Note: the PDK is modified. The flow below ran on IHP SG13G2 with a modified .lib file, in which the cells' delays, pin capacitances and power were randomly rescaled. The results are therefore not those of the original IHP SG13G2. The other PDK files (.lef, .gds, wire RC) are unchanged.

==> src/rtl/stage2_message_sched.sv <==
// Beat sequencer for the stage-2 three-lane message mux: emits one m1/m2/m3 select triple per beat.
// Optional STAGE2_SCHED_PERF_EN adds a saturating 16-bit stall_cnt output.
module stage2_message_sched #(
  parameter int unsigned CTRL_W  = 3,
  parameter int unsigned ROUND_W = 8,
  parameter int unsigned STEP_W  = 8
) (
  input  logic               clk,
  input  logic               rst_n,
  input  logic               start,
  input  logic [1:0]         mode,
  input  logic [ROUND_W-1:0] rounds,
  input  logic               abort,
  input  logic               msg_ready,
  output logic               msg_valid,
  output logic [CTRL_W-1:0]  mux_ctrl_m1,
  output logic [CTRL_W-1:0]  mux_ctrl_m2,
  output logic [CTRL_W-1:0]  mux_ctrl_m3,
  output logic [STEP_W-1:0]  step_cnt,
  output logic               busy,
  output logic               done
`ifdef STAGE2_SCHED_PERF_EN
  ,
  output logic [15:0]        stall_cnt
`endif
);

  localparam int unsigned TRIPLE_W = 3 * CTRL_W;
  localparam int unsigned STALL_W  = 16;

  localparam logic [CTRL_W-1:0] SEL_A = CTRL_W'(1);
  localparam logic [CTRL_W-1:0] SEL_D = CTRL_W'(2);
  localparam logic [CTRL_W-1:0] SEL_K = CTRL_W'(3);
  localparam logic [CTRL_W-1:0] SEL_Q = CTRL_W'(4);
  localparam logic [CTRL_W-1:0] SEL_N = CTRL_W'(5);

  typedef enum logic [1:0] {
    ST_IDLE = 2'd0,
    ST_RUN  = 2'd1,
    ST_DONE = 2'd2
  } state_e;

  state_e                state_q, state_d;
  logic [1:0]            mode_q, mode_d;
  logic [STEP_W-1:0]     last_q, last_d;
  logic [STEP_W-1:0]     step_q, step_d;
  logic [STEP_W-1:0]     step_nxt;
  logic                  valid_q, valid_d;
  logic                  busy_q, busy_d;
  logic                  done_q, done_d;
  logic [TRIPLE_W-1:0]   triple_q, triple_d;

  // Select triple {m1,m2,m3} for a given schedule and beat index.
  function automatic logic [TRIPLE_W-1:0] sched_triple(input logic [1:0]        md,
                                                       input logic [STEP_W-1:0] idx);
    logic [TRIPLE_W-1:0] t;
    t = '0;
    case (md)
      2'd0: begin
        case (idx)
          STEP_W'(0): t = {SEL_A, SEL_D, SEL_K};
          STEP_W'(1): t = {SEL_Q, SEL_N, SEL_A};
          default:    t = '0;
        endcase
      end
      2'd1: begin
        case (idx)
          STEP_W'(0): t = {SEL_A, SEL_A, SEL_A};
          STEP_W'(1): t = {SEL_D, SEL_D, SEL_D};
          STEP_W'(2): t = {SEL_K, SEL_K, SEL_K};
          STEP_W'(3): t = {SEL_Q, SEL_Q, SEL_Q};
          STEP_W'(4): t = {SEL_N, SEL_N, SEL_N};
          default:    t = '0;
        endcase
      end
      2'd2: begin
        case (idx)
          STEP_W'(0): t = {SEL_N, SEL_Q, SEL_K};
          STEP_W'(1): t = {SEL_D, SEL_A, SEL_N};
          STEP_W'(2): t = {SEL_K, SEL_K, SEL_Q};
          default:    t = '0;
        endcase
      end
      default: t = {SEL_A, SEL_N, SEL_N};
    endcase
    return t;
  endfunction

  // Index of the final beat; repeat mode treats a zero round count as one beat.
  function automatic logic [STEP_W-1:0] last_index(input logic [1:0]         md,
                                                   input logic [ROUND_W-1:0] rnd);
    logic [STEP_W-1:0] l;
    case (md)
      2'd0:    l = STEP_W'(1);
      2'd1:    l = STEP_W'(4);
      2'd2:    l = STEP_W'(2);
      default: l = (rnd == '0) ? '0 : STEP_W'(rnd - ROUND_W'(1));
    endcase
    return l;
  endfunction

  always_comb begin
    state_d  = state_q;
    mode_d   = mode_q;
    last_d   = last_q;
    step_d   = step_q;
    valid_d  = 1'b0;
    busy_d   = 1'b0;
    done_d   = 1'b0;
    triple_d = '0;
    step_nxt = step_q + STEP_W'(1);
    case (state_q)
      ST_IDLE: begin
        if (start && !abort) begin
          state_d  = ST_RUN;
          mode_d   = mode;
          last_d   = last_index(mode, rounds);
          step_d   = '0;
          valid_d  = 1'b1;
          busy_d   = 1'b1;
          triple_d = sched_triple(mode, '0);
        end
      end
      ST_RUN: begin
        if (abort) begin
          state_d = ST_IDLE;
          step_d  = '0;
        end else if (msg_ready) begin
          if (step_q == last_q) begin
            state_d = ST_DONE;
            step_d  = '0;
            done_d  = 1'b1;
          end else begin
            step_d   = step_nxt;
            valid_d  = 1'b1;
            busy_d   = 1'b1;
            triple_d = sched_triple(mode_q, step_nxt);
          end
        end else begin
          valid_d  = 1'b1;
          busy_d   = 1'b1;
          triple_d = triple_q;
        end
      end
      ST_DONE: state_d = ST_IDLE;
      default: state_d = ST_IDLE;
    endcase
  end

  always_ff @(posedge clk or negedge rst_n) begin
    if (!rst_n) begin
      state_q  <= ST_IDLE;
      mode_q   <= '0;
      last_q   <= '0;
      step_q   <= '0;
      valid_q  <= 1'b0;
      busy_q   <= 1'b0;
      done_q   <= 1'b0;
      triple_q <= '0;
    end else begin
      state_q  <= state_d;
      mode_q   <= mode_d;
      last_q   <= last_d;
      step_q   <= step_d;
      valid_q  <= valid_d;
      busy_q   <= busy_d;
      done_q   <= done_d;
      triple_q <= triple_d;
    end
  end

  assign msg_valid   = valid_q;
  assign busy        = busy_q;
  assign done        = done_q;
  assign step_cnt    = step_q;
  assign mux_ctrl_m1 = triple_q[TRIPLE_W-1 -: CTRL_W];
  assign mux_ctrl_m2 = triple_q[2*CTRL_W-1 -: CTRL_W];
  assign mux_ctrl_m3 = triple_q[CTRL_W-1:0];

`ifdef STAGE2_SCHED_PERF_EN
  logic [STALL_W-1:0] stall_q, stall_d;

  // Saturating count of stalled beats, cleared only by an accepted start.
  always_comb begin
    stall_d = stall_q;
    if (state_q == ST_IDLE && start && !abort) begin
      stall_d = '0;
    end else if (valid_q && !msg_ready && stall_q != '1) begin
      stall_d = stall_q + STALL_W'(1);
    end
  end

  always_ff @(posedge clk or negedge rst_n) begin
    if (!rst_n) begin
      stall_q <= '0;
    end else begin
      stall_q <= stall_d;
    end
  end

  assign stall_cnt = stall_q;
`endif

endmodule

==> config.mk <==
export PLATFORM = ihp-sg13g2
export DESIGN_NAME = stage2_message_sched
export DESIGN_NICKNAME = d
export VERILOG_FILES = /design/src/rtl/stage2_message_sched.sv
export SDC_FILE = /design/constraint.sdc
export NUM_CORES = 1
export LEC_CHECK = 0
export BUFFER_PORTS_ARGS = -buffer_cell sg13g2_buf_1
export CAP_MARGIN = 40
export CORE_MARGIN = 24
export CORE_UTILIZATION = 25
export CTS_CLUSTER_DIAMETER = 150
export DETAILED_ROUTE_END_ITERATION = 8
export LIB_FILES = /design/modified/sg13g2_stdcell_typ_1p20V_25C.lib
export PLACE_DENSITY = 0.47
export SYNTH_ARGS = -nofsm -noshare
export SYNTH_HDL_FRONTEND = slang
export SYNTH_SLANG_ARGS = --single-unit
export TNS_END_PERCENT = 20
==> constraint.sdc <==
create_clock -name clk -period 2.15 [get_ports clk]
set_input_delay 0.1075 -clock clk [delete_from_list [all_inputs] [get_ports clk]]
set_output_delay 0.1075 -clock clk [all_outputs]
set_load 0.02 [all_outputs]
==> ihp-sg13g2_excerpts/config.mk <==
# Some lines of ihp-sg13g2/config.mk
# The design's config.mk overrides what is set with ?=.
export DONT_USE_CELLS += \
sg13g2_lgcp_1 \
sg13g2_sighold \
sg13g2_slgcp_1 \
sg13g2_dfrbp_2
export IO_PLACER_V ?= Metal2
export IO_PLACER_H ?= Metal3
export CORE_MARGIN ?= 17.5
export PLACE_DENSITY ?= 0.65
export MIN_ROUTING_LAYER    ?= Metal2
export MAX_ROUTING_LAYER    ?= Metal5
==> ihp-sg13g2_excerpts/tech.lef <==
# Some lines of ihp-sg13g2/lef/sg13g2_tech.lef
LAYER Metal2
  TYPE ROUTING ;
  DIRECTION VERTICAL ;
  PITCH 0.48 ;
  WIDTH 0.20 ;
END Metal2
LAYER Metal3
  TYPE ROUTING ;
  DIRECTION HORIZONTAL ;
  PITCH 0.42 ;
  WIDTH 0.20 ;
END Metal3
LAYER Metal4
  TYPE ROUTING ;
  DIRECTION VERTICAL ;
  PITCH 0.48 ;
  WIDTH 0.20 ;
END Metal4
LAYER Metal5
  TYPE ROUTING ;
  DIRECTION HORIZONTAL ;
  PITCH 0.42 ;
  WIDTH 0.20 ;
END Metal5
# Some lines of ihp-sg13g2/lef/sg13g2_stdcell.lef
SITE CoreSite
  CLASS CORE ;
  SIZE 0.48 BY 3.78 ;
END CoreSite
==> ihp-sg13g2_excerpts/setRC.tcl <==
# Some lines of ihp-sg13g2/setRC.tcl
# kohm/um and pF/um, for estimates until the routed wires are extracted.
set_layer_rc -layer Metal2 -resistance 2.53519E-03 -capacitance 1.69121E-04
set_layer_rc -layer Metal3 -resistance 1.54329E-03 -capacitance 1.82832E-04
set_layer_rc -layer Metal4 -resistance 6.31424E-04 -capacitance 1.66454E-04
set_layer_rc -layer Metal5 -resistance 6.84051E-04 -capacitance 8.57431E-05
set_wire_rc -signal -resistance 2.07259E-03 -capacitance 1.73072E-04
set_wire_rc -clock -resistance 2.48603E-03 -capacitance 1.44812E-04
==> ihp-sg13g2_excerpts/modified/cells.lib <==
/* Modified .lib (not the original IHP SG13G2 values) */
/* Excerpt of the modified library that the flow read. It holds, for a selection of cell families,
   the type with the most total area after synthesis. It also covers part of the worst setup path
   after synthesis. Delay tables are given for some arcs of that path, cut to the rows and columns
   near its slews and loads. Of an arc's conditions, only those that set its delay on the path are
   kept. Further tables are examples, with their first few index points only. Other cells,
   attributes and tables are omitted. */
/* /design/modified/sg13g2_stdcell_typ_1p20V_25C.lib (modified) */
library (sg13g2_stdcell_typ_1p20V_25C) {
  delay_model : table_lookup;
  capacitive_load_unit (1,pf);
  leakage_power_unit : "1pW";
  time_unit : "1ns";
  voltage_unit : "1V";
  nom_voltage : 1.2;
  power_lut_template (POWER_7x7ds1) {
    variable_1 : input_transition_time;
    variable_2 : total_output_net_capacitance;
  }
  lu_table_template (TIMING_DELAY_7x7ds1) {
    variable_1 : input_net_transition;
    variable_2 : total_output_net_capacitance;
  }
  power_lut_template (passive_POWER_7x1ds1) {
    variable_1 : input_transition_time;
  }
  cell (sg13g2_a21o_1) {
    area : 12.7008;
    pin (X) {
      direction : "output";
      function : "((A1*A2)+B1)";
      timing () {
        related_pin : "A1";
        timing_sense : positive_unate;
        timing_type : combinational;
        when : "!B1";
        cell_fall (TIMING_DELAY_7x7ds1) {
          index_1 ("0.0186, 0.0966");
          index_2 ("0.001, 0.0234");
          values ( \
            "0.0993938, 0.168124", \
            "0.131667, 0.201128" \
          );
        }
      }
      timing () {
        related_pin : "A2";
        timing_sense : positive_unate;
        timing_type : combinational;
        when : "!B1";
        cell_fall (TIMING_DELAY_7x7ds1) {
          index_1 ("0.0186, 0.0966");
          index_2 ("0.001, 0.0234");
          values ( \
            "0.108597, 0.178236", \
            "0.142348, 0.212697" \
          );
        }
      }
    }
    pin (A1) {
      direction : "input";
      capacitance : 0.00211971;
      rise_capacitance : 0.00211378;
      fall_capacitance : 0.00212565;
    }
    pin (A2) {
      direction : "input";
      capacitance : 0.00218973;
      rise_capacitance : 0.00222408;
      fall_capacitance : 0.00215536;
    }
    pin (B1) {
      direction : "input";
      capacitance : 0.00205267;
      rise_capacitance : 0.00210285;
      fall_capacitance : 0.0020025;
    }
  }
  cell (sg13g2_a21oi_2) {
    area : 14.5152;
    pin (Y) {
      direction : "output";
      function : "!((A1*A2)+B1)";
      timing () {
        related_pin : "A2";
        timing_sense : negative_unate;
        timing_type : combinational;
        cell_fall (TIMING_DELAY_7x7ds1) {
          index_1 ("0.0966, 0.174");
          index_2 ("0.001, 0.0468, 0.078");
          values ( \
            "0.0741965, 0.189337, 0.259158", \
            "0.0935675, 0.224186, 0.296896" \
          );
        }
      }
    }
    pin (A1) {
      direction : "input";
      capacitance : 0.00453417;
      rise_capacitance : 0.00449133;
      fall_capacitance : 0.00457701;
    }
    pin (A2) {
      direction : "input";
      capacitance : 0.00474262;
      rise_capacitance : 0.00481366;
      fall_capacitance : 0.00467158;
    }
    pin (B1) {
      direction : "input";
      capacitance : 0.00439929;
      rise_capacitance : 0.00450969;
      fall_capacitance : 0.00428888;
    }
  }
  cell (sg13g2_a22oi_1) {
    area : 10.8486;
    cell_leakage_power : 154.14;
    pin (Y) {
      direction : "output";
      function : "!((A1*A2)+(B1*B2))";
    }
    pin (A1) {
      direction : "input";
      capacitance : 0.00242082;
      rise_capacitance : 0.00240284;
      fall_capacitance : 0.00243879;
    }
    pin (A2) {
      direction : "input";
      capacitance : 0.00241464;
      rise_capacitance : 0.00245471;
      fall_capacitance : 0.00237458;
    }
    pin (B1) {
      direction : "input";
      capacitance : 0.00236954;
      rise_capacitance : 0.00247654;
      fall_capacitance : 0.00226255;
    }
    pin (B2) {
      direction : "input";
      capacitance : 0.002352;
      rise_capacitance : 0.00240146;
      fall_capacitance : 0.00230256;
    }
  }
  cell (sg13g2_and3_1) {
    area : 12.7008;
    cell_leakage_power : 180.394;
    pin (X) {
      direction : "output";
      function : "(A*B*C)";
      timing () {
        related_pin : "A";
        timing_sense : positive_unate;
        timing_type : combinational;
        cell_rise (TIMING_DELAY_7x7ds1) {
          index_1 ("0.0186, 0.0966");
          index_2 ("0.001, 0.0234, 0.039");
          values ( \
            "0.0611323, 0.112545, 0.14244", \
            "0.082756, 0.134516, 0.164607" \
          );
        }
      }
    }
    pin (A) {
      direction : "input";
      capacitance : 0.00238358;
      rise_capacitance : 0.00237688;
      fall_capacitance : 0.00239026;
    }
    pin (B) {
      direction : "input";
      capacitance : 0.00236355;
      rise_capacitance : 0.00240314;
      fall_capacitance : 0.00232395;
    }
    pin (C) {
      direction : "input";
      capacitance : 0.00237113;
      rise_capacitance : 0.00242201;
      fall_capacitance : 0.00232025;
    }
  }
  cell (sg13g2_buf_8) {
    area : 23.5872;
    cell_leakage_power : 1101.38;
    pin (X) {
      direction : "output";
      function : "A";
      timing () {
        related_pin : "A";
        timing_sense : positive_unate;
        timing_type : combinational;
        cell_fall (TIMING_DELAY_7x7ds1) {
          index_1 ("0.0186, 0.0966");
          index_2 ("0.001, 0.1872");
          values ( \
            "0.0630408, 0.128584", \
            "0.100198, 0.166951" \
          );
        }
      }
    }
    pin (A) {
      direction : "input";
      capacitance : 0.00719526;
      rise_capacitance : 0.00731543;
      fall_capacitance : 0.00707508;
    }
  }
  cell (sg13g2_dfrbpq_1) {
    area : 48.9888;
    cell_leakage_power : 1066.98;
    pin (Q) {
      direction : "output";
      function : "IQ";
      timing () {
        related_pin : "CLK";
        timing_sense : non_unate;
        timing_type : rising_edge;
        cell_fall (TIMING_DELAY_7x7ds1) {
          index_1 ("0.0186, 0.0966, 0.174");
          index_2 ("0.001, 0.0234, 0.039");
          values ( \
            "0.143485, 0.19448, 0.22667", \
            "0.178461, 0.229573, 0.261891", \
            "0.201975, 0.25306, 0.285342" \
          );
        }
      }
    }
    pin (CLK) {
      direction : "input";
      capacitance : 0.00218805;
      rise_capacitance : 0.00234579;
      fall_capacitance : 0.00200402;
      internal_power () {
        rise_power (passive_POWER_7x1ds1) {
          index_1 ("0.0186, 0.0966");
          values ( \
            "0.0115991, 0.0111935" \
          );
        }
      }
    }
    pin (D) {
      direction : "input";
      capacitance : 0.0011215;
      rise_capacitance : 0.00111353;
      fall_capacitance : 0.00112948;
    }
    pin (RESET_B) {
      direction : "input";
      capacitance : 0.00401846;
      rise_capacitance : 0.00402631;
      fall_capacitance : 0.00401192;
    }
    ff (IQ,IQN) {
      clear : "RESET_B'";
      clocked_on : "CLK";
      next_state : "D";
    }
  }
  cell (sg13g2_inv_1) {
    area : 5.4432;
    cell_leakage_power : 73.7137;
    pin (Y) {
      direction : "output";
      function : "!(A)";
      timing () {
        related_pin : "A";
        timing_sense : negative_unate;
        timing_type : combinational;
        cell_rise (TIMING_DELAY_7x7ds1) {
          index_1 ("0.0186, 0.0966");
          index_2 ("0.001, 0.0234, 0.039");
          values ( \
            "0.0211816, 0.0874438, 0.131981", \
            "0.0410284, 0.1312, 0.177512" \
          );
        }
      }
    }
    pin (A) {
      direction : "input";
      capacitance : 0.00200722;
      rise_capacitance : 0.00204344;
      fall_capacitance : 0.001971;
    }
  }
  cell (sg13g2_mux2_1) {
    area : 18.144;
    cell_leakage_power : 495.141;
    pin (X) {
      direction : "output";
      function : "(!S*A0)+(S*A1)";
      timing () {
        related_pin : "A0";
        timing_sense : positive_unate;
        timing_type : combinational;
        cell_rise (TIMING_DELAY_7x7ds1) {
          index_1 ("0.0186, 0.0966");
          index_2 ("0.001, 0.0234, 0.039");
          values ( \
            "0.0909821, 0.172309, 0.223429", \
            "0.13188, 0.213591, 0.264821" \
          );
        }
      }
    }
    pin (A0) {
      direction : "input";
      capacitance : 0.00189077;
      rise_capacitance : 0.00191965;
      fall_capacitance : 0.00186189;
    }
    pin (A1) {
      direction : "input";
      capacitance : 0.00196153;
      rise_capacitance : 0.00199029;
      fall_capacitance : 0.00193278;
    }
    pin (S) {
      direction : "input";
      capacitance : 0.00343421;
      rise_capacitance : 0.00346568;
      fall_capacitance : 0.00340274;
    }
  }
  cell (sg13g2_nand2_1) {
    area : 7.2576;
    cell_leakage_power : 119.431;
    pin (Y) {
      direction : "output";
      function : "!(A*B)";
      timing () {
        related_pin : "A";
        timing_sense : negative_unate;
        timing_type : combinational;
        cell_rise (TIMING_DELAY_7x7ds1) {
          index_1 ("0.0186, 0.0966, 0.174");
          index_2 ("0.001, 0.0234");
          values ( \
            "0.0199918, 0.0764371", \
            "0.0384609, 0.113971", \
            "0.0476778, 0.143711" \
          );
        }
      }
      internal_power () {
        related_pin : "B";
        rise_power (POWER_7x7ds1) {
          index_1 ("0.0186, 0.0966, 0.174");
          index_2 ("0.001, 0.0234, 0.039");
          values ( \
            "0.00184142, 0.0019807, 0.0019574", \
            "0.00169741, 0.0018522, 0.0018571", \
            "0.00180724, 0.00179398, 0.00182901" \
          );
        }
      }
    }
    pin (A) {
      direction : "input";
      capacitance : 0.00216445;
      rise_capacitance : 0.00219573;
      fall_capacitance : 0.00213317;
    }
    pin (B) {
      direction : "input";
      capacitance : 0.00223359;
      rise_capacitance : 0.00232202;
      fall_capacitance : 0.00214515;
    }
  }
  cell (sg13g2_nor2_1) {
    area : 7.2576;
    cell_leakage_power : 161.701;
    pin (Y) {
      direction : "output";
      function : "!(A+B)";
    }
    pin (A) {
      direction : "input";
      capacitance : 0.00237173;
      rise_capacitance : 0.0023495;
      fall_capacitance : 0.00239396;
    }
    pin (B) {
      direction : "input";
      capacitance : 0.00227687;
      rise_capacitance : 0.00233436;
      fall_capacitance : 0.00221937;
    }
  }
  cell (sg13g2_nor4_2) {
    area : 21.7728;
    pin (Y) {
      direction : "output";
      function : "!(A+B+C+D)";
      timing () {
        related_pin : "A";
        timing_sense : negative_unate;
        timing_type : combinational;
        cell_rise (TIMING_DELAY_7x7ds1) {
          index_1 ("0.0186, 0.0966");
          index_2 ("0.001, 0.0468");
          values ( \
            "0.0889632, 0.308891", \
            "0.109328, 0.329696" \
          );
        }
      }
    }
    pin (A) {
      direction : "input";
      capacitance : 0.00449193;
      rise_capacitance : 0.00444003;
      fall_capacitance : 0.00454381;
    }
    pin (B) {
      direction : "input";
      capacitance : 0.00445938;
      rise_capacitance : 0.00444585;
      fall_capacitance : 0.00447291;
    }
    pin (C) {
      direction : "input";
      capacitance : 0.00442421;
      rise_capacitance : 0.00444612;
      fall_capacitance : 0.0044023;
    }
    pin (D) {
      direction : "input";
      capacitance : 0.0043165;
      rise_capacitance : 0.00446057;
      fall_capacitance : 0.00417242;
    }
  }
  cell (sg13g2_o21ai_1) {
    area : 9.072;
    cell_leakage_power : 144.37;
    pin (Y) {
      direction : "output";
      function : "!((A1+A2)*B1)";
      timing () {
        related_pin : "A1";
        timing_sense : negative_unate;
        timing_type : combinational;
        cell_rise (TIMING_DELAY_7x7ds1) {
          index_1 ("0.0186, 0.0966, 0.174");
          index_2 ("0.001, 0.0234, 0.039");
          values ( \
            "0.0461206, 0.154303, 0.228379", \
            "0.0657903, 0.176662, 0.250934", \
            "0.07858, 0.195798, 0.270341" \
          );
        }
      }
      internal_power () {
        related_pin : "B1";
        rise_power (POWER_7x7ds1) {
          index_1 ("0.0186, 0.0966, 0.174");
          index_2 ("0.001, 0.0234");
          values ( \
            "0.00184697, 0.00240706", \
            "0.00167971, 0.00214965", \
            "0.00184142, 0.00199189" \
          );
        }
      }
    }
    pin (A1) {
      direction : "input";
      capacitance : 0.0023938;
      rise_capacitance : 0.00245957;
      fall_capacitance : 0.00232803;
    }
    pin (A2) {
      direction : "input";
      capacitance : 0.00237183;
      rise_capacitance : 0.00250455;
      fall_capacitance : 0.0022391;
    }
    pin (B1) {
      direction : "input";
      capacitance : 0.00227884;
      rise_capacitance : 0.00234273;
      fall_capacitance : 0.00221494;
    }
  }
  cell (sg13g2_or4_1) {
    area : 14.5152;
    cell_leakage_power : 142.725;
    pin (X) {
      direction : "output";
      function : "(A+B+C+D)";
      timing () {
        related_pin : "A";
        timing_sense : positive_unate;
        timing_type : combinational;
        cell_rise (TIMING_DELAY_7x7ds1) {
          index_1 ("0.0186, 0.0966");
          index_2 ("0.001, 0.0234");
          values ( \
            "0.0736295, 0.149538", \
            "0.120587, 0.196329" \
          );
        }
      }
    }
    pin (A) {
      direction : "input";
      capacitance : 0.00238082;
      rise_capacitance : 0.00239294;
      fall_capacitance : 0.00236871;
    }
    pin (B) {
      direction : "input";
      capacitance : 0.00229738;
      rise_capacitance : 0.00232967;
      fall_capacitance : 0.0022651;
    }
    pin (C) {
      direction : "input";
      capacitance : 0.00226724;
      rise_capacitance : 0.00231414;
      fall_capacitance : 0.00222035;
    }
    pin (D) {
      direction : "input";
      capacitance : 0.00219171;
      rise_capacitance : 0.00228764;
      fall_capacitance : 0.00209577;
    }
  }
  cell (sg13g2_xor2_1) {
    area : 14.5152;
    cell_leakage_power : 316.037;
    pin (X) {
      direction : "output";
      function : "(A^B)";
      timing () {
        related_pin : "A";
        timing_sense : positive_unate;
        timing_type : combinational;
        when : "!B";
        cell_fall (TIMING_DELAY_7x7ds1) {
          index_1 ("0.0186, 0.0966, 0.174");
          index_2 ("0.001, 0.0234, 0.039");
          values ( \
            "0.0762615, 0.129795, 0.160605", \
            "0.101426, 0.155842, 0.186806", \
            "0.11834, 0.174264, 0.20544" \
          );
        }
      }
    }
    pin (A) {
      direction : "input";
      capacitance : 0.00436641;
      rise_capacitance : 0.00441837;
      fall_capacitance : 0.00431443;
    }
    pin (B) {
      direction : "input";
      capacitance : 0.00390306;
      rise_capacitance : 0.00396475;
      fall_capacitance : 0.00384138;
    }
  }
}
Results with the modified .lib:
======== Cells and area after synthesis, for the excerpt's cell types ========
cells by type
  cell type         number  area (um2)
  dfrbpq_1          31      1,518.7
  o21ai_1           26      235.9
  nand2_1           21      152.4
  xor2_1            10      145.2
  a22oi_1           12      130.2
  a21o_1            10      127.0
  nor2_1            16      116.1
  and3_1            6       76.2
  inv_1             14      76.2
  buf_8             2       47.2
  nor4_2            2       43.5
  or4_1             2       29.0
  mux2_1            1       18.1
  a21oi_2           1       14.5
  other types (16)  61      587.9
  total             215     3,318.1

======== Worst setup path after synthesis, arc by arc ========
Ideal clock, no wire load.
launch
  path type ............................... register -> register
  launch clock arrival .................... 0.0000 ns
arc by arc
  cell type  pins      edge in and out  input slew (ns)  fanout  output load (pF)  cell delay (ns)  output arrival (ns)
  dfrbpq_1   CLK to Q  rise to fall     0.0000           2       0.0271            0.1937           0.1937
  buf_8      A to X    fall to fall     0.0834           9       0.0224            0.1015           0.2952
  xor2_1     A to X    fall to fall     0.0261           1       0.0045            0.0872           0.3824
  nor4_2     A to Y    fall to rise     0.0434           4       0.0118            0.1476           0.5300
  a21oi_2    A2 to Y   rise to fall     0.1296           3       0.0072            0.0990           0.6290
  buf_4      A to X    fall to fall     0.0633           10      0.0222            0.0987           0.7277
  a21o_1     A1 to X   fall to fall     0.0331           1       0.0022            0.1090           0.8366
  a21o_1     A2 to X   fall to fall     0.0280           1       0.0011            0.1130           0.9497
at the end point
  arrival time ............................ 0.9497 ns
  required time ........................... 2.0391 ns
  slack ................................... 1.0894 ns

Results with the modified .lib:
==> flow_summary.json <==
{
  "yosysTopAreaCell": "dfrbpq_1",
  "fanout_violations": 0,
  "syn_inst": 215,
  "regToRegSetupSlack_ns": 0.95,
  "synthTopCellsByCount": "dfrbpq_1, o21ai_1, nand2_1",
  "diodes": 0,
  "cellPowerDensity_nw_per_um2": 489,
  "maxSlewViolCount": 0,
  "drtPass1Iterations": 4,
  "dp_hpwl_um": 5810,
  "cp.depth": 6,
  "min_period_ns": 1.20,
  "drc": 0,
  "gr-max-usage-layer": "Metal2",
  "vias_per_cell": 6.45,
  "cts_buffers": 9,
  "endpoint": "triple_q[2]",
  "synth_top_area_frac": 0.458,
  "clock_path_buffers": 2,
  "syn_to_final_growth_pct": 11.0,
  "fmax_mhz": 834,
  "ant_nets": 0,
  "required_ns": 2.24,
  "drive_above_1_share": 0.0496,
  "grt_overflow": 0,
  "cts_hold_buf": 0,
  "seq_area_um2": 1520,
  "start_util": 0.263,
  "avgSynthCellArea_um2": 15.4,
  "p_leak_nw": 730,
  "grt_use_metal3": 0.0774,
  "synth_top_flop_cell": "dfrbpq_1",
  "arrival_ns": 1.29,
  "tritoncts": "done",
  "hp-class": "in -> reg",
  "crit_type": "reg -> reg",
  "yosysMostFrequentCell": "dfrbpq_1",
  "slew_headroom": 0.824,
  "r2r.worst_path.cells": 6,
  "synthTopCellsByArea": "dfrbpq_1, o21ai_1, nand2_1",
  "worst_pin_slew_ns": 0.441,
  "grt_max_degree": 9,
  "dieArea_um2": 26600,
  "numPortBuffers": 34,
  "grtUsagemetal4": 0,
  "critPathSlowestCell": "nor4_1",
  "finalSetupTns_ns": 0,
  "crit_path_max_incr_delay_ns": 0.29,
  "ctsResizeCount": 0,
  "setup_viol": 0,
  "peakVddDrop_uv": 3600,
  "cts.clk_slew.worst_paths_ns": 0.04,
  "ys_types": 30,
  "rsz0062_at_grt": "false",
  "syn-num-nets": 230,
  "clock_sinks": 31,
  "coreArea_um2": 12600,
  "status": "finished, final reports clean",
  "worst-path-max-fanout": 6,
  "worstSetupStartpoint": "step_cnt[3]",
  "multi_input_area_um2": 1610,
  "synthesis.area_um2": 3320,
  "dieHeight_um": 163,
  "drt_iter0_markers": 70,
  "yosys_register_bits": 31,
  "io_pins": 35,
  "antenna_found_initial": 0,
  "grt_pass1_wl_um": 11800,
  "min_period_over_period": 0.558,
  "crit_family": "simple AND/OR/NAND/NOR gates",
  "dr_total_vias": 1689,
  "rows": 29,
  "fill_cells": 877,
  "postCtsSetupBuffers": 0,
  "synth_warnings": 1,
  "yosysSeqAreaShare": 0.458,
  "grt_pass1_vias": 1833,
  "root_buffer": "buf_4",
  "max-cap-violations": 0,
  "drt-total-wl_um": 7440,
  "clk_latency_ns": 0.22,
  "wl_per_cell_um": 28.4,
  "reg2reg_from": "step_cnt[3]",
  "grt_usage": 0.0405,
  "gr-usage-metal2": 0.0847,
  "die_w_um": 163,
  "cp.buffers_inverters": 1,
  "worstPathCellList": "buf_1, nor4_1, nand2_1, a21oi_1, o21ai_1, a22oi_1",
  "regToRegEndpoint": "triple_q[2]",
  "nWellTaps": 0,
  "htree_num_levels": 3,
  "crit_path_start_kind": "flop",
  "cp-end-kind": "flop",
  "clock_skew_ns": 0.00671,
  "finalHoldViolCount": 0,
  "fin_hold_ws_ns": 0.0630,
  "fin_nets": 278,
  "gp_congestion": 0.513
}
## worst min-delay path by stage
stage / startpoint / endpoint / depth (start not counted)
2_1_floorplan: mode[0] / last_q[7] / 2
3_3_place_gp: triple_q[7] / triple_q[7] / 2
3_5_place_dp: triple_q[7] / triple_q[7] / 2
4_1_cts: rounds[7] / last_q[7] / 3
5_1_grt: rounds[7] / last_q[7] / 3
6_report: rounds[7] / last_q[7] / 3
## stage by stage
step / instances / utilization / instance area (um^2) / power [mW] / setup slack, ns
after global placement: 252 / 0.281 / 3550 / 1.58 / 1.00
after floorplan: 215 / - / 3320 / 1.42 / 1.09
final: 262 / 0.292 / 3690 / 1.80 / 0.951
after detailed placement: 252 / 0.281 / 3550 / 1.58 / 0.996
after global routing: 262 / 0.292 / 3690 / 1.93 / 0.834
after CTS: 262 / 0.292 / 3690 / 1.82 / 0.973
## layout by cell type, fill, tap and decap left out, types with 10 or more instances in the layout
cell and count:
nand2_1 21, o21ai_1 26, a22oi_1 12, dfrbpq_1 31, a21o_1 10, buf_1 47, inv_1 14, nand3_1 10
nor2_1 16, xor2_1 10
## logic make-up after synthesis
group                     Yosys count  synth area share
buffers and inverters              24            0.0574
DFF                                31             0.458
and+or+nand+nor                    88             0.245
muxes                               1           0.00547
xor gates and xnor gates           12            0.0525
AOI/OAI and AO/OA                  59             0.182
## worst register-to-register path: cells and delay by family, from the launching register on
| kind | cells | stage delay (ns) |
|---|---|---|
| simple gates | 2 | 0.49 |
| flops | 1 | 0.18 |
| compound gates | 3 | 0.26 |
| buf+inv | 1 | 0.12 |
## registers in the layout, indices dropped and copies added (netlist names)
signal and cells:
triple_q 9, mode_q 2, step_cnt 8, last_q 8, busy 1, done 1, state_q 2
## power by group
group	internal [mW]	total [mW]	switching, mW
Clock	0.106	0.235	0.127
Combinational	0.162	0.464	0.302
Sequential	1.04	1.10	0.0657
Total	1.31	1.80	0.495
## area by class of cell
cell class,count,share of cell area
multi-input combinational,160,0.437
sequential,31,0.412
timing repair buffer,47,0.0926
clock buffer,10,0.0379
inverter,14,0.0207
## routing by layer
layer / part of all wire / up-vias / wire (um)
Metal1: - / 884 / -
Metal4: 0.014 / 0 / 105
Metal5: 0 / - / 0
Metal2: 0.46 / 784 / 3440
Metal3: 0.52 / 21 / 3900
Power figures use the tool's default switching activity.
